**src/rtl/led_pio_pkg.sv**
```systemverilog
// Shared definitions for the LED PIO with set/clear/toggle, blink and PWM.
// Holds the register word addresses and the PWM counter and brightness constants.
package led_pio_pkg;

   localparam logic [2:0] ADDR_DATA     = 3'd0;
   localparam logic [2:0] ADDR_SET      = 3'd1;
   localparam logic [2:0] ADDR_CLEAR    = 3'd2;
   localparam logic [2:0] ADDR_TOGGLE   = 3'd3;
   localparam logic [2:0] ADDR_BLINK_EN = 3'd4;
   localparam logic [2:0] ADDR_PERIOD   = 3'd5;
   localparam logic [2:0] ADDR_BRIGHT   = 3'd6;
   localparam logic [2:0] ADDR_STATUS   = 3'd7;

   localparam int unsigned BRIGHT_W = 8;

   // The PWM counter runs 0..PWM_MAX, so the full PWM period is 255 clocks.
   // Duty 255 is therefore always on and duty 0 is always off.
   localparam logic [BRIGHT_W-1:0] PWM_MAX    = 8'd254;
   localparam logic [BRIGHT_W-1:0] BRIGHT_RST = 8'd255;

endpackage

```
**src/rtl/led_blink_timer.sv**
```systemverilog
// Blink phase generator.
// A prescaler divides clk down to a one-cycle tick every PRESCALE clocks; a
// blink counter toggles phase every 'period' ticks.
// Ports:
//   clk, reset : system clock, synchronous active-high reset
//   period     : blink half-period in ticks (0 disables blinking, phase held 1)
//   restart    : clears prescaler and blink counter and forces phase to 1
//   phase      : current blink phase (1 = LEDs shown)
module led_blink_timer #(
   parameter int unsigned PRESCALE = 50000,
   parameter int unsigned PERIOD_W = 16
) (
   input  logic                clk,
   input  logic                reset,
   input  logic [PERIOD_W-1:0] period,
   input  logic                restart,
   output logic                phase
);

   localparam int unsigned PRESC_W = $clog2(PRESCALE);
   localparam logic [PRESC_W-1:0] PRESC_MAX = PRESC_W'(PRESCALE - 1);

   logic [PRESC_W-1:0]  presc_q, presc_d;
   logic [PERIOD_W-1:0] blink_cnt_q, blink_cnt_d;
   logic                phase_q, phase_d;
   logic                tick;

   always_comb begin
      tick        = (presc_q == PRESC_MAX);
      presc_d     = tick ? '0 : presc_q + 1'b1;
      blink_cnt_d = blink_cnt_q;
      phase_d     = phase_q;

      // Restart has priority over a coincident tick/toggle so that the next
      // toggle is a full PRESCALE*period clocks after the restart.
      if (restart) begin
         presc_d     = '0;
         blink_cnt_d = '0;
         phase_d     = 1'b1;
      end else if (period == '0) begin
         blink_cnt_d = '0;
         phase_d     = 1'b1;
      end else if (tick) begin
         if (blink_cnt_q == period - 1'b1) begin
            blink_cnt_d = '0;
            phase_d     = ~phase_q;
         end else begin
            blink_cnt_d = blink_cnt_q + 1'b1;
         end
      end
   end

   always_ff @(posedge clk) begin
      if (reset) begin
         presc_q     <= '0;
         blink_cnt_q <= '0;
         phase_q     <= 1'b1;
      end else begin
         presc_q     <= presc_d;
         blink_cnt_q <= blink_cnt_d;
         phase_q     <= phase_d;
      end
   end

   assign phase = phase_q;

endmodule

```
**src/rtl/led_pio_pwm.sv**
```systemverilog
// Avalon-MM LED output port with atomic set/clear/toggle, per-bit blink and
// global PWM brightness. Zero-wait-state slave, combinational read data.
// Ports:
//   clk, reset : system clock, synchronous active-high reset
//   chipselect : slave select
//   write_n    : active-low write strobe
//   address    : word address (DATA, SET, CLEAR, TOGGLE, BLINK_EN, PERIOD,
//                BRIGHT, STATUS)
//   writedata  : write data, bits above each register's width ignored
//   readdata   : read data, 0 when not selected
//   out_port   : registered LED drive
module led_pio_pwm
   import led_pio_pkg::*;
#(
   parameter int unsigned WIDTH    = 27,
   parameter int unsigned PRESCALE = 50000,
   parameter int unsigned PERIOD_W = 16
) (
   input  logic             clk,
   input  logic             reset,
   input  logic             chipselect,
   input  logic             write_n,
   input  logic [2:0]       address,
   input  logic [31:0]      writedata,
   output logic [31:0]      readdata,
   output logic [WIDTH-1:0] out_port
);

   logic [WIDTH-1:0]    data_q, data_d;
   logic [WIDTH-1:0]    blink_en_q, blink_en_d;
   logic [PERIOD_W-1:0] period_q, period_d;
   logic [BRIGHT_W-1:0] bright_q, bright_d;
   logic [BRIGHT_W-1:0] pwm_cnt_q, pwm_cnt_d;
   logic [WIDTH-1:0]    out_q, out_d;

   logic                wr_en;
   logic                restart;
   logic                phase;
   logic                pwm_on;
   logic [WIDTH-1:0]    wd_led;
   logic                unused_wd;

   assign wr_en     = chipselect & ~write_n;
   assign wd_led    = writedata[WIDTH-1:0];
   assign restart   = wr_en && (address == ADDR_PERIOD);
   assign unused_wd = ^writedata;

   led_blink_timer #(
      .PRESCALE (PRESCALE),
      .PERIOD_W (PERIOD_W)
   ) u_blink_timer (
      .clk     (clk),
      .reset   (reset),
      .period  (period_q),
      .restart (restart),
      .phase   (phase)
   );

   // Register file next state; SET/CLEAR/TOGGLE are single-cycle RMW on DATA.
   always_comb begin
      data_d     = data_q;
      blink_en_d = blink_en_q;
      period_d   = period_q;
      bright_d   = bright_q;
      if (wr_en) begin
         case (address)
            ADDR_DATA:     data_d     = wd_led;
            ADDR_SET:      data_d     = data_q | wd_led;
            ADDR_CLEAR:    data_d     = data_q & ~wd_led;
            ADDR_TOGGLE:   data_d     = data_q ^ wd_led;
            ADDR_BLINK_EN: blink_en_d = wd_led;
            ADDR_PERIOD:   period_d   = writedata[PERIOD_W-1:0];
            ADDR_BRIGHT:   bright_d   = writedata[BRIGHT_W-1:0];
            default:       ;
         endcase
      end
   end

   // PWM and output stage.
   always_comb begin
      pwm_cnt_d = (pwm_cnt_q == PWM_MAX) ? '0 : pwm_cnt_q + 1'b1;
      pwm_on    = (pwm_cnt_q < bright_q);
      out_d     = data_q & (~blink_en_q | {WIDTH{phase}}) & {WIDTH{pwm_on}};
   end

   always_ff @(posedge clk) begin
      if (reset) begin
         data_q     <= '0;
         blink_en_q <= '0;
         period_q   <= '0;
         bright_q   <= BRIGHT_RST;
         pwm_cnt_q  <= '0;
         out_q      <= '0;
      end else begin
         data_q     <= data_d;
         blink_en_q <= blink_en_d;
         period_q   <= period_d;
         bright_q   <= bright_d;
         pwm_cnt_q  <= pwm_cnt_d;
         out_q      <= out_d;
      end
   end

   assign out_port = out_q;

   // Read mux; SET/CLEAR/TOGGLE addresses read back DATA.
   always_comb begin
      readdata = '0;
      if (chipselect) begin
         case (address)
            ADDR_DATA,
            ADDR_SET,
            ADDR_CLEAR,
            ADDR_TOGGLE:   readdata = 32'(data_q);
            ADDR_BLINK_EN: readdata = 32'(blink_en_q);
            ADDR_PERIOD:   readdata = 32'(period_q);
            ADDR_BRIGHT:   readdata = 32'(bright_q);
            ADDR_STATUS: begin
               readdata[8]   = phase;
               readdata[7:0] = pwm_cnt_q;
            end
            default:       readdata = '0;
         endcase
      end
   end

endmodule
```
**config.mk**
```make
export PLATFORM = asap7
export DESIGN_NAME = led_pio_pwm
export DESIGN_NICKNAME = d
export VERILOG_FILES = /design/src/rtl/led_pio_pkg.sv /design/src/rtl/led_blink_timer.sv /design/src/rtl/led_pio_pwm.sv
export SDC_FILE = /design/constraint.sdc
export NUM_CORES = 1
export LEC_CHECK = 0
export BUFFER_PORTS_ARGS = -buffer_cell BUFx3_ASAP7_75t_R
export CORE_MARGIN = 2
export CORE_UTILIZATION = 35
export CORNER = BC
export CTS_CLUSTER_SIZE = 24
export DETAILED_ROUTE_END_ITERATION = 12
export PLACE_DENSITY = 0.54
export SYNTH_ARGS = -nofsm -noshare
export SYNTH_HDL_FRONTEND = slang
export SYNTH_SLANG_ARGS = --single-unit
export TNS_END_PERCENT = 30
```
**constraint.sdc**
```tcl
# times in ps, capacitances in fF
create_clock -name clk -period 555 [get_ports clk]
set_input_delay 111 -clock clk [delete_from_list [all_inputs] [get_ports clk]]
set_output_delay 111 -clock clk [all_outputs]
set_load 5 [all_outputs]
```
==> out/summary.txt, run 1 <==
========================================================================================
Most used standard cell by instance count after synthesis .................     DFFHQNx1
Worst slew pin tran .......................................................       171 ps
Top cell type's share of synthesized area .................................        38.3%
Number of instances resized during post-cts repair ........................            0
Post-detail-place hpwl ....................................................      1720 um
Synthesis-to-finish area growth ...........................................        12.8%
H-tree level count ........................................................            4
Worst supply voltage drop on vdd ..........................................      2.53 mV
Ports placed on the boundary ..............................................           98
Shortest clock period the worst path allows after layout ..................       445 ps
Total of hold buffers inserted after clock tree synthesis .................            0
Sort of element at the end of the critical path ...........................   output pin
Clock insertion delay at the later pin of the skew report .................        64 ps
Number of antenna repair diodes ...........................................            0
List of cells traversed by the critical path .............................. BUFx3 -> NOR2x1 -> NAND2x1 -> OAI22x1 -> AO21x1 -> AND2x2 -> BUFx3
Clk sink count ............................................................          146
M3 Routed Length ..........................................................      1200 um
Endpoint required time on the critical path ...............................       444 ps
Total of max-cap violations ...............................................            0
Maximum number of pins on one net before global-route repair ..............           71
Register bit total from synthesis .........................................          146
Cell taking the most area after synthesis .................................     DFFHQNx1
Setup TNS Final ...........................................................         0 ps
Number of stages on the worst setup path ..................................            7
WHS Path Cells ............................................................            2
Category of the worst setup path launch point .............................    input pin
Count of endpoints failing setup in the final report ......................            0
Commonest cells in the netlist ............................................ DFFHQNx1, OA211x2, INVx1
Remaining routing DRC violations ..........................................            0
TritonCTS clock tree ......................................................        built
Synth Cell Area ...........................................................    111 sq um
Most used cell along the critical path ....................................        BUFx3
Die span in x .............................................................      21.8 um
Final Max Slew Viols ......................................................            0
Count of input and output buffers .........................................           87
Vias in the first global route ............................................         7034
Reported leakage power ....................................................      80.0 nW
Number of standard-cell rows in the floorplan .............................           65
Unique masters post-synth .................................................           39
Layout cell share with drive strength beyond 1 ............................        40.8%
Worst setup slack after placement .........................................       111 ps
Initial detailed-routing violation count ..................................          228
Detailed-routing wirelength on M2 .........................................      1110 um
Most instantiated flip-flop cell in the synthesis netlist .................     DFFHQNx1
Area inside the core boundary .............................................    311 sq um
Tcrit/Tclk final ..........................................................        80.3%
Gp weighted congestion ....................................................        0.536
Final Routed Wirelength ...................................................      2560 um
Number of failing hold endpoints at the final stage .......................            0
CTS Buf Count .............................................................           17
Aggregate global routing overflow .........................................            0
Routed wl M4 ..............................................................       170 um
Total power divided by cell area .......................................... 7730 nW/um^2
Effective utilization at floorplan ........................................        35.7%
Final std cell area, no fill ..............................................    125 sq um
Total cell area at the placement stage ....................................    119 sq um
Number of buffers between clock root and the deepest sink .................            2
DR vias ...................................................................         7780
Most area-consuming cells after synthesis ................................. DFFHQNx1, OA211x2, NAND2x1
Signal arrival time at the worst endpoint .................................       334 ps
Routed len/inst ...........................................................      2.46 um
Clk pin slew, worst setup/hold paths ......................................        15 ps
Part of the Yosys area used for sequential elements .......................        38.3%
Category of cells accounting for the largest share of critical-path delay . simple AND/OR/NAND/NOR gates
Normalized max-slew margin ................................................        46.6%
Async S/R FF share, synth .................................................           0%
Antenna-violating nets left ...............................................            0
Maximum clock frequency ...................................................     2.24 GHz
Path class of the lowest-slack min-delay path ............................. register to register
Path depth of the worst reg2reg path ......................................            7
Maximum cell stage delay along the critical path ..........................        75 ps
Die Footprint .............................................................    476 sq um
Wire length of the first global-routing pass ..............................      3900 um
Slowest CP cell ...........................................................      NAND2x1
Die Y .....................................................................      21.8 um
Setup WS post-layout ......................................................       110 ps
Iteration count of the initial detailed-routing pass ......................            4
Max FO, Critical Path .....................................................           28
Run status ................................................................ complete, no violations
Clock tree root driver cell ...............................................        BUFx4
Critical setup path kind .................................................. input pin to output pin
Synthesis warning total ...................................................            1
Number of buffer and inverter stages on the critical path .................            2
Number of instances in the synthesized netlist ............................          844
Setup bufs post-CTS .......................................................            0
Setup repair after global routing missed its margin .......................        false
Gr usage total ............................................................        6.39%
Syn avg cell area .........................................................  0.132 sq um
Power, Total ..............................................................   0.000968 W
Routed vias/inst ..........................................................         7.47
Layout net count ..........................................................          937
Worst clock skew ..........................................................      4.73 ps
========================================================================================
==> cells by family after synthesis <==
family / share of synthesized area (%)
compound gates: 27.0
simple gates: 21.2
buf+inv: 7.65
flops: 38.3
xor+xnor: 5.64
fa+ha+maj: 0.118
other cells: 0.0394
==> area by class of cell <==
cell class | instances | area [sq um]
Timing Repair Buffer | 92 | 8.11
Inverter | 89 | 3.89
Tie cell | 5 | 0.219
Clock buffer | 20 | 4.27
Multi-Input combinational cell | 547 | 60.0
Clock inverter | 12 | 2.49
Tap cell | 130 | 3.79
Fill cell | 1555 | 186
Sequential cell | 146 | 42.6
==> worst paths after layout <==
check                                                         start                                         to  slack, ps
worst max-delay path                                     address[0]                                readdata[5]        110
worst min register to register  u_blink_timer.presc_q[9]$_SDFF_PP0_        u_blink_timer.presc_q[9]$_SDFF_PP0_         45
worst max register to register             period_q[3]$_SDFFE_PP0P_  u_blink_timer.blink_cnt_q[8]$_SDFFE_PP0P_        270
worst min-delay path            u_blink_timer.presc_q[9]$_SDFF_PP0_        u_blink_timer.presc_q[9]$_SDFF_PP0_         45
==> cell usage in the layout (no fill, tap or decap), drive strengths merged <==
cell,n
AOI22,1
MAJ,1
OR2,23
AO21,35
AO31,2
NAND3,2
OAI22,18
OR4,11
NOR3,3
NAND2,74
OA21,8
AND2,40
AOI21,4
AO221,2
NOR2,13
XNOR2,27
AND4,14
AND3,31
XOR2,12
OR3,29
OA211,114
AO22,29
AND5,4
DFFHQN,146
OR5,8
TIELO,5
OAI21,40
BUF,112
AOI211,1
OA22,1
CKINVDC,5
INV,96
==> per-layer routing <==
metal | GRT usage [%] | up-vias | part of all wire (%)
M7 | 0 | - | 0
M6 | 0 | 0 | 0
M5 | 1.63 | 0 | 2.9
M4 | 2.14 | 66 | 6.6
M3 | 12.2 | 329 | 47
M2 | 15.1 | 4314 | 43
M1 | - | 3071 | -
==> where the power goes <==
| part | leakage, nW | switching (W) | total [W] | internal (W) |
|---|---|---|---|---|
| Sequential | 23.6 | 0.00000872 | 0.000417 | 0.000408 |
| Clock | 5.39 | 0.000200 | 0.000440 | 0.000239 |
| Combinational | 51.0 | 0.0000593 | 0.000112 | 0.0000525 |
| Total | 80.0 | 0.000268 | 0.000968 | 0.000700 |
==> sequential cells by signal (all words and copies together), names as in the netlist <==
signal                     cells
out_port                      27
u_blink_timer.blink_cnt_q     16
blink_en_q                    27
period_q                      16
u_blink_timer.phase            1
pwm_cnt_q                      8
bright_q                       8
data_q                        27
u_blink_timer.presc_q         16
==> worst reg2reg max path, stage by stage, from the launching register on <==
cell and delay (ps):
DFFHQNx1 56, AND5x2 47, AND4x2 34, XNOR2x2 28, OR3x1 21, OR4x1 30
OR3x2 42, AND4x2 24
==> stage by stage <==
step	cells	hold WS, ps	utilization [%]
2_1_floorplan	848	43.2	-
3_3_place_gp	1009	44.2	38.1
3_5_place_dp	1009	44.5	38.1
4_1_cts	1041	45.1	40.3
5_1_grt	1041	47.4	40.3
6_report	1041	45.0	40.3
(Power assumes the default switching activity.)
==> run 2, diff against run 1 <==
--- a/config.mk
+++ b/config.mk
@@ -11,7 +11,7 @@
 export CORNER = BC
 export CTS_CLUSTER_SIZE = 24
 export DETAILED_ROUTE_END_ITERATION = 12
-export PLACE_DENSITY = 0.54
+export PLACE_DENSITY = 0.56
 export SYNTH_ARGS = -nofsm -noshare
 export SYNTH_HDL_FRONTEND = slang
 export SYNTH_SLANG_ARGS = --single-unit
==> constraint.sdc (replaced) <==
# times in ps, capacitances in fF
create_clock -name clk -period 385 [get_ports clk]
set_input_delay 77 -clock clk [delete_from_list [all_inputs] [get_ports clk]]
set_output_delay 77 -clock clk [all_outputs]
set_load 5 [all_outputs]
==> run 2 against run 1 <==
Combinational power rose by 45%. Non-clock buffer count rose by 5. Clock skew rose by 0.84 ps. Flip-flop and latch count did not move. Count of clock-buffer cells in the layout did not move. First-iteration DRC count fell by 27%. Core utilization fell by 0.28 points.
==> out/summary.txt, run 2 (synthesis gave the netlist of run 1 again) <==
===========================================================================
Path class of the lowest-slack min-delay path ................ input pin to register
Commonest cells after routing, fill and taps aside ........... DFFHQNx1, OA211x2, BUFx3, INVx1, NAND2x1
M3 Routed Length .............................................      1140 um   -5.0%
Reported leakage power .......................................      80.1 nW   about the same
Power, Total .................................................    0.00134 W   +38%
Clk pin slew, worst setup/hold paths .........................        13 ps   -2 ps
Setup bufs post-CTS ..........................................            0   unchanged
Critical setup path kind ..................................... input pin to output pin
Top routing layer in use .....................................           M5
Number of instances resized during post-cts repair ...........            0   unchanged
Final Max Slew Viols .........................................            0   unchanged
Number of buffers between clock root and the deepest sink ....            2   unchanged
Layout cell share with drive strength beyond 1 ...............        41.2%   +0.32 points
Initial detailed-routing violation count .....................          167   -27%
Maximum number of pins on one net before global-route repair .           70   -1.4%
Routed len/inst ..............................................      2.41 um   -2.1%
Worst setup slack after placement ............................      48.8 ps   -61.9 ps
Tcrit/Tclk final .............................................        85.6%
Synthesis-to-finish area growth ..............................        12.0%
DR vias ......................................................         7812   +0.41%
Number of standard-cell rows in the floorplan ................           65   unchanged
Gp weighted congestion .......................................        0.542   +1.1%
Normalized max-slew margin ...................................        46.7%   about the same
Maximum clock frequency ......................................     3.04 GHz
Signal arrival time at the worst endpoint ....................       252 ps   -82 ps
Area inside the core boundary ................................    311 sq um   unchanged
Total of max-cap violations ..................................            0   unchanged
TritonCTS clock tree .........................................        built
Category of the worst setup path launch point ................    input pin
Number of failing hold endpoints at the final stage ..........            0   unchanged
H-tree level count ...........................................            4   unchanged
Die Footprint ................................................    476 sq um   unchanged
Remaining routing DRC violations .............................            0   unchanged
Core utilization of the finished layout ......................        40.0%   -0.28 points
Final Routed Wirelength ......................................      2520 um   -1.6%
Sort of element at the end of the critical path ..............   output pin
Total power divided by cell area ............................. 10700 nW/um^2   +39%
Clock insertion delay at the later pin of the skew report ....        64 ps   about the same
Count of input and output buffers ............................           87   unchanged
Antenna-violating nets left ..................................            0   unchanged
Effective utilization at floorplan ...........................        35.7%   unchanged
Routed wl M4 .................................................       181 um   +6.5%
Routed vias/inst .............................................         7.47   about the same
Number of antenna repair diodes ..............................            0   unchanged
Shortest clock period the worst path allows after layout .....       329 ps
Leading cell type in the layout, fill and taps excluded ......     DFFHQNx1
Worst clock skew .............................................      5.57 ps   +0.840 ps
Final std cell area, no fill .................................    124 sq um   -0.69%
Iteration count of the initial detailed-routing pass .........            4   unchanged
Aggregate global routing overflow ............................            0   unchanged
Layout net count .............................................          942   +0.53%
Setup TNS Final ..............................................         0 ps   unchanged
Detailed-routing wirelength on M2 ............................      1120 um   +0.45%
Die span in x ................................................      21.8 um   unchanged
Total cell area at the placement stage .......................    119 sq um   +0.47%
Clk sink count ...............................................          146   unchanged
Max FO, Critical Path ........................................           18   -36%
Setup repair after global routing missed its margin ..........        false
Count of endpoints failing setup in the final report .........            0   unchanged
Total of hold buffers inserted after clock tree synthesis ....            0   unchanged
# fillers ....................................................         1517   -2.4%
CTS Buf Count ................................................           17   unchanged
Worst slew pin tran ..........................................       171 ps   -0.139 ps
Clock tree root driver cell ..................................        BUFx4
Gr usage total ...............................................        6.27%   -0.12 points
Wire length of the first global-routing pass .................      3820 um   -2.0%
Endpoint required time on the critical path ..................       308 ps   -136 ps
Ports placed on the boundary .................................           98   unchanged
Die Y ........................................................      21.8 um   unchanged
Run status ................................................... complete, no violations
Worst supply voltage drop on vdd .............................      3.52 mV   +39%
Post-detail-place hpwl .......................................      1740 um   +1.2%
Vias in the first global route ...............................         6969   -0.92%
Setup WS post-layout .........................................      55.5 ps   -54.0 ps
===========================================================================
run 2: worst paths after layout:
path                            slack, ps                                 from                                   endpoint  cells after the start
worst min register to register         44  u_blink_timer.presc_q[9]$_SDFF_PP0_        u_blink_timer.presc_q[9]$_SDFF_PP0_                      2
worst max register to register         99             period_q[7]$_SDFFE_PP0P_  u_blink_timer.blink_cnt_q[3]$_SDFFE_PP0P_                      7
worst max-delay path                   56                           address[1]                               readdata[18]                      7
worst min-delay path                   33                                reset                    pwm_cnt_q[7]$_SDFF_PP0_                      2
run 2: per-layer routing:
layer  GRT usage, %  vias to the layer above
M1                -                     3081
M2             15.3                     4332
M3             11.7                      340
M4             1.90                       59
M5             1.62                        0
M6                0                        0
M7                0                        -
run 2: power breakdown:
part           internal, W  leakage, nW  switching, W
Clock             0.000309         4.69      0.000263
Sequential        0.000589         23.6     0.0000125
Combinational    0.0000766         51.7     0.0000854
run 2: area by class of cell:
type	count	area (sq um)	share of cell area (%)
clock buffer	20	3.95	3.18
inverter	89	3.89	3.13
sequential	146	42.6	34.2
tap	130	3.79	3.05
timing repair buffer	97	8.66	6.96
multi-input combinational	547	60.0	48.2
clock inverter	12	1.40	1.12
tie	5	0.219	0.176
run 2: critical path, stage by stage:
cell and delay [ps]:
BUFx3 21, NOR2x1 20, NAND2x1 42, BUFx3 32, OAI22x1 10, AND2x2 18
BUFx3 16
run 2: through the flow:
stage                     cells  hold slack, ps
after floorplan             848            43.2
after global placement     1014            44.4
after detailed placement   1014            44.1
after CTS                  1046            31.8
after global routing       1046            30.9
final                      1046            33.5
==> run 3, diff against run 2 <==
--- a/config.mk
+++ b/config.mk
@@ -5,6 +5,7 @@
 export SDC_FILE = /design/constraint.sdc
 export NUM_CORES = 1
 export LEC_CHECK = 0
+export ABC_AREA = 1
 export BUFFER_PORTS_ARGS = -buffer_cell BUFx3_ASAP7_75t_R
 export CORE_MARGIN = 2
 export CORE_UTILIZATION = 35
==> run 3 against run 2 <==
Synthesized area grew 5.6%. Clock power grew 12%. Fmax grew 0.87%. Worst setup slack gained 2.9 ps. Die area grew 4.6%. Critical path depth grew 1. Sequential share of layout area shrank 1.9 points. Power grew 5.9%. Synthesized cell count grew 13%. Hold slack lost 3.3 ps. Non-clock buffer count grew 7. Count of clock-buffer cells in the layout grew 4.
==> out/summary.txt, run 3 <==
========================================================================================
Run status ................................................................ complete, no violations
Leading cell type in the layout, fill and taps excluded ...................     DFFHQNx1
CTS Buf Count .............................................................           17   unchanged
Post-detail-place hpwl ....................................................      2010 um   +15%
Signal arrival time at the worst endpoint .................................       250 ps   -3 ps
Number of buffer and inverter stages on the critical path .................            3   unchanged
Power, Total ..............................................................    0.00141 W   +5.9%
H-tree level count ........................................................            4   unchanged
Routed vias/inst ..........................................................         7.31   -2.1%
Final Routed Wirelength ...................................................      2810 um   +11%
Initial detailed-routing violation count ..................................          210   +26%
Tcrit/Tclk final ..........................................................        84.8%   -0.74 points
Gp weighted congestion ....................................................        0.557   +2.8%
Layout net count ..........................................................         1063   +13%
Maximum cell stage delay along the critical path ..........................        28 ps   -14 ps
Die Footprint .............................................................    498 sq um   +4.6%
Gr usage total ............................................................        6.68%   +0.40 points
Remaining routing DRC violations ..........................................            0   unchanged
Number of instances in the synthesized netlist ............................          957   +13%
Endpoint required time on the critical path ...............................       308 ps   about the same
Slowest CP cell ...........................................................       AND3x1
Aggregate global routing overflow .........................................            0   unchanged
Cell taking the most area after synthesis .................................     DFFHQNx1
Critical setup path kind .................................................. input pin to output pin
Count of endpoints failing setup in the final report ......................            0   unchanged
Count of input and output buffers .........................................           87   unchanged
Number of failing hold endpoints at the final stage .......................            0   unchanged
Most area-consuming cells after synthesis ................................. DFFHQNx1, NAND2x1, OA211x2
Setup TNS Final ...........................................................         0 ps   unchanged
Effective utilization at floorplan ........................................        35.5%   -0.20 points
Max FO, Critical Path .....................................................           16   -2
Synthesis warning total ...................................................            1   unchanged
Iteration count of the initial detailed-routing pass ......................            4   unchanged
Commonest cells after routing, fill and taps aside ........................ DFFHQNx1, INVx1, NAND2x1, BUFx3, OA211x2
Unique masters post-synth .................................................           37   -5.1%
Register bit total from synthesis .........................................          146   unchanged
Most used standard cell by instance count after synthesis .................     DFFHQNx1
Commonest cells in the netlist ............................................ DFFHQNx1, INVx1, NAND2x1
Wire length of the first global-routing pass ..............................      4240 um   +11%
Final Max Slew Viols ......................................................            0   unchanged
Die Y .....................................................................      22.3 um   +2.3%
Die span in x .............................................................      22.3 um   +2.3%
Number of antenna repair diodes ...........................................            0   unchanged
Syn avg cell area .........................................................  0.123 sq um   -6.8%
Core utilization of the finished layout ...................................        39.9%   -0.11 points
Worst slew pin tran .......................................................       157 ps   -13.3 ps
Most used cell along the critical path ....................................        BUFx3
Total power divided by cell area .......................................... 10700 nW/um^2   about the same
Clk sink count ............................................................          146   unchanged
Synthesis-to-finish area growth ...........................................        12.4%
Clock tree root driver cell ...............................................        BUFx4
Async S/R FF share, synth .................................................           0%   unchanged
Area inside the core boundary .............................................    330 sq um   +6.2%
Worst supply voltage drop on vdd ..........................................      3.69 mV   +5.1%
List of cells traversed by the critical path .............................. BUFx3 -> AND3x1 -> BUFx3 -> AO32x1 -> AO221x1 -> AO21x1 -> AND2x2 -> BUFx3
Routed len/inst ...........................................................      2.40 um   -0.49%
Antenna-violating nets left ...............................................            0   unchanged
Total of max-cap violations ...............................................            0   unchanged
Number of buffers between clock root and the deepest sink .................            2   unchanged
Most instantiated flip-flop cell in the synthesis netlist .................     DFFHQNx1
TritonCTS clock tree ......................................................        built
Worst clock skew ..........................................................      4.67 ps   -0.901 ps
Maximum clock frequency ...................................................     3.06 GHz   +0.87%
Category of cells accounting for the largest share of critical-path delay . compound AO/OA/AOI/OAI gates
Ports placed on the boundary ..............................................           98   unchanged
Total cell area at the placement stage ....................................    126 sq um   +5.8%
Path class of the lowest-slack min-delay path ............................. input pin to register
Vias in the first global route ............................................         7663   +10%
Layout cell share with drive strength beyond 1 ............................        34.8%   -6.3 points
Number of instances resized during post-cts repair ........................            0   unchanged
DR vias ...................................................................         8560   +9.6%
Shortest clock period the worst path allows after layout ..................       327 ps   -2.85 ps
Total of hold buffers inserted after clock tree synthesis .................            0   unchanged
Reported leakage power ....................................................      85.9 nW   +7.3%
Number of standard-cell rows in the floorplan .............................           67   +3.1%
Category of the worst setup path launch point .............................    input pin
Setup bufs post-CTS .......................................................            0   unchanged
Setup repair after global routing missed its margin .......................        false
Part of the Yosys area used for sequential elements .......................        36.3%   -2.0 points
Clk pin slew, worst setup/hold paths ......................................        14 ps   about the same
Synth Cell Area ...........................................................    117 sq um   +5.6%
Top cell type's share of synthesized area .................................        36.3%   -2.0 points
Normalized max-slew margin ................................................        50.8%   +4.2 points
Maximum number of pins on one net before global-route repair ..............           51   -27%
Clock insertion delay at the later pin of the skew report .................        64 ps   about the same
Sort of element at the end of the critical path ...........................   output pin
Final std cell area, no fill ..............................................    132 sq um   +5.9%
========================================================================================
run 3: cell count changes after synthesis, moves of 27 or more:
cell	before	now
AO21x1	35	62
OR3x1	28	0
NOR2x1	13	48
INVx1	89	140
NAND2x1	74	126
OA211x2	114	81
OA21x2	8	43
AO32x1	0	33
run 3: where the power goes:
group	internal (W)	switching, W
combinational	0.0000738	0.000100
clock	0.000391	0.000249
sequential	0.000589	0.0000110
run 3: path summary, 6_finish.rpt:
path | from | endpoint | slack [ps] | cells past startpoint
min reg2reg | u_blink_timer.phase$_SDFFE_PP1P_ | u_blink_timer.phase$_SDFFE_PP1P_ | 42 | 2
max | address[2] | readdata[5] | 58 | 8
min | writedata[15] | period_q[15]$_SDFFE_PP0P_ | 30 | 2
max reg2reg | period_q[1]$_SDFFE_PP0P_ | u_blink_timer.blink_cnt_q[15]$_SDFFE_PP0P_ | 67 | 13
run 3: logic make-up (layout without fill, tap and decap cells):
| group | after synthesis | count (layout) | share of synthesized area (%) |
|---|---|---|---|
| buffers and inverters | 201 | 277 | 9.31 |
| adder cells (fa/ha/maj) | 1 | 1 | 0.112 |
| other | 1 | 5 | 0.0373 |
| AND/OR/NAND/NOR | 296 | 296 | 23.6 |
| XOR/XNOR | 24 | 24 | 3.29 |
| AO/OA/AOI/OAI | 288 | 288 | 27.3 |
| flip-flops | 146 | 146 | 36.3 |
run 3: layout make-up:
type                       count  area, sq um
clock buffer                  24         5.18
clock inverter                 8        0.685
fill                        1614          198
inverter                     141         6.20
multi-input combinational    609         63.8
sequential                   146         42.6
tap                          134         3.91
tie                            5        0.219
timing repair buffer         104         9.27
run 3: worst reg2reg max path, stage by stage, from the launching register on:
cell and delay [ps]:
DFFHQNx1 55, NAND2x2 23, NOR2x2 28, NAND2x2 20, NOR2x2 16, NAND2x2 13
NOR2x1 14, NAND2x1 12, AOI21x1 9, NAND2x1 15, OR2x6 20, OAI21x1 34
BUFx6f 34, NOR2x1 14
run 3: stage by stage:
step | setup WS, ps | hold WS, ps | cells
2_1_floorplan | 98.4 | 39.5 | 961
3_3_place_gp | 60.2 | 40.7 | 1139
3_5_place_dp | 60.8 | 41.4 | 1139
4_1_cts | 60.3 | 26.9 | 1171
5_1_grt | 55.3 | 26.7 | 1171
6_report | 58.4 | 30.2 | 1171
run 3: layer usage:
layer	track usage [%]	part of all wire [%]	wire length, um	vias up
M3	12.4	45	1270	444
M4	2.53	9.9	278	61
M2	15.8	42	1190	4704
M1	-	-	-	3351
M7	0	0	0	-
M5	1.79	2.5	69	0
M6	0	0	0	0
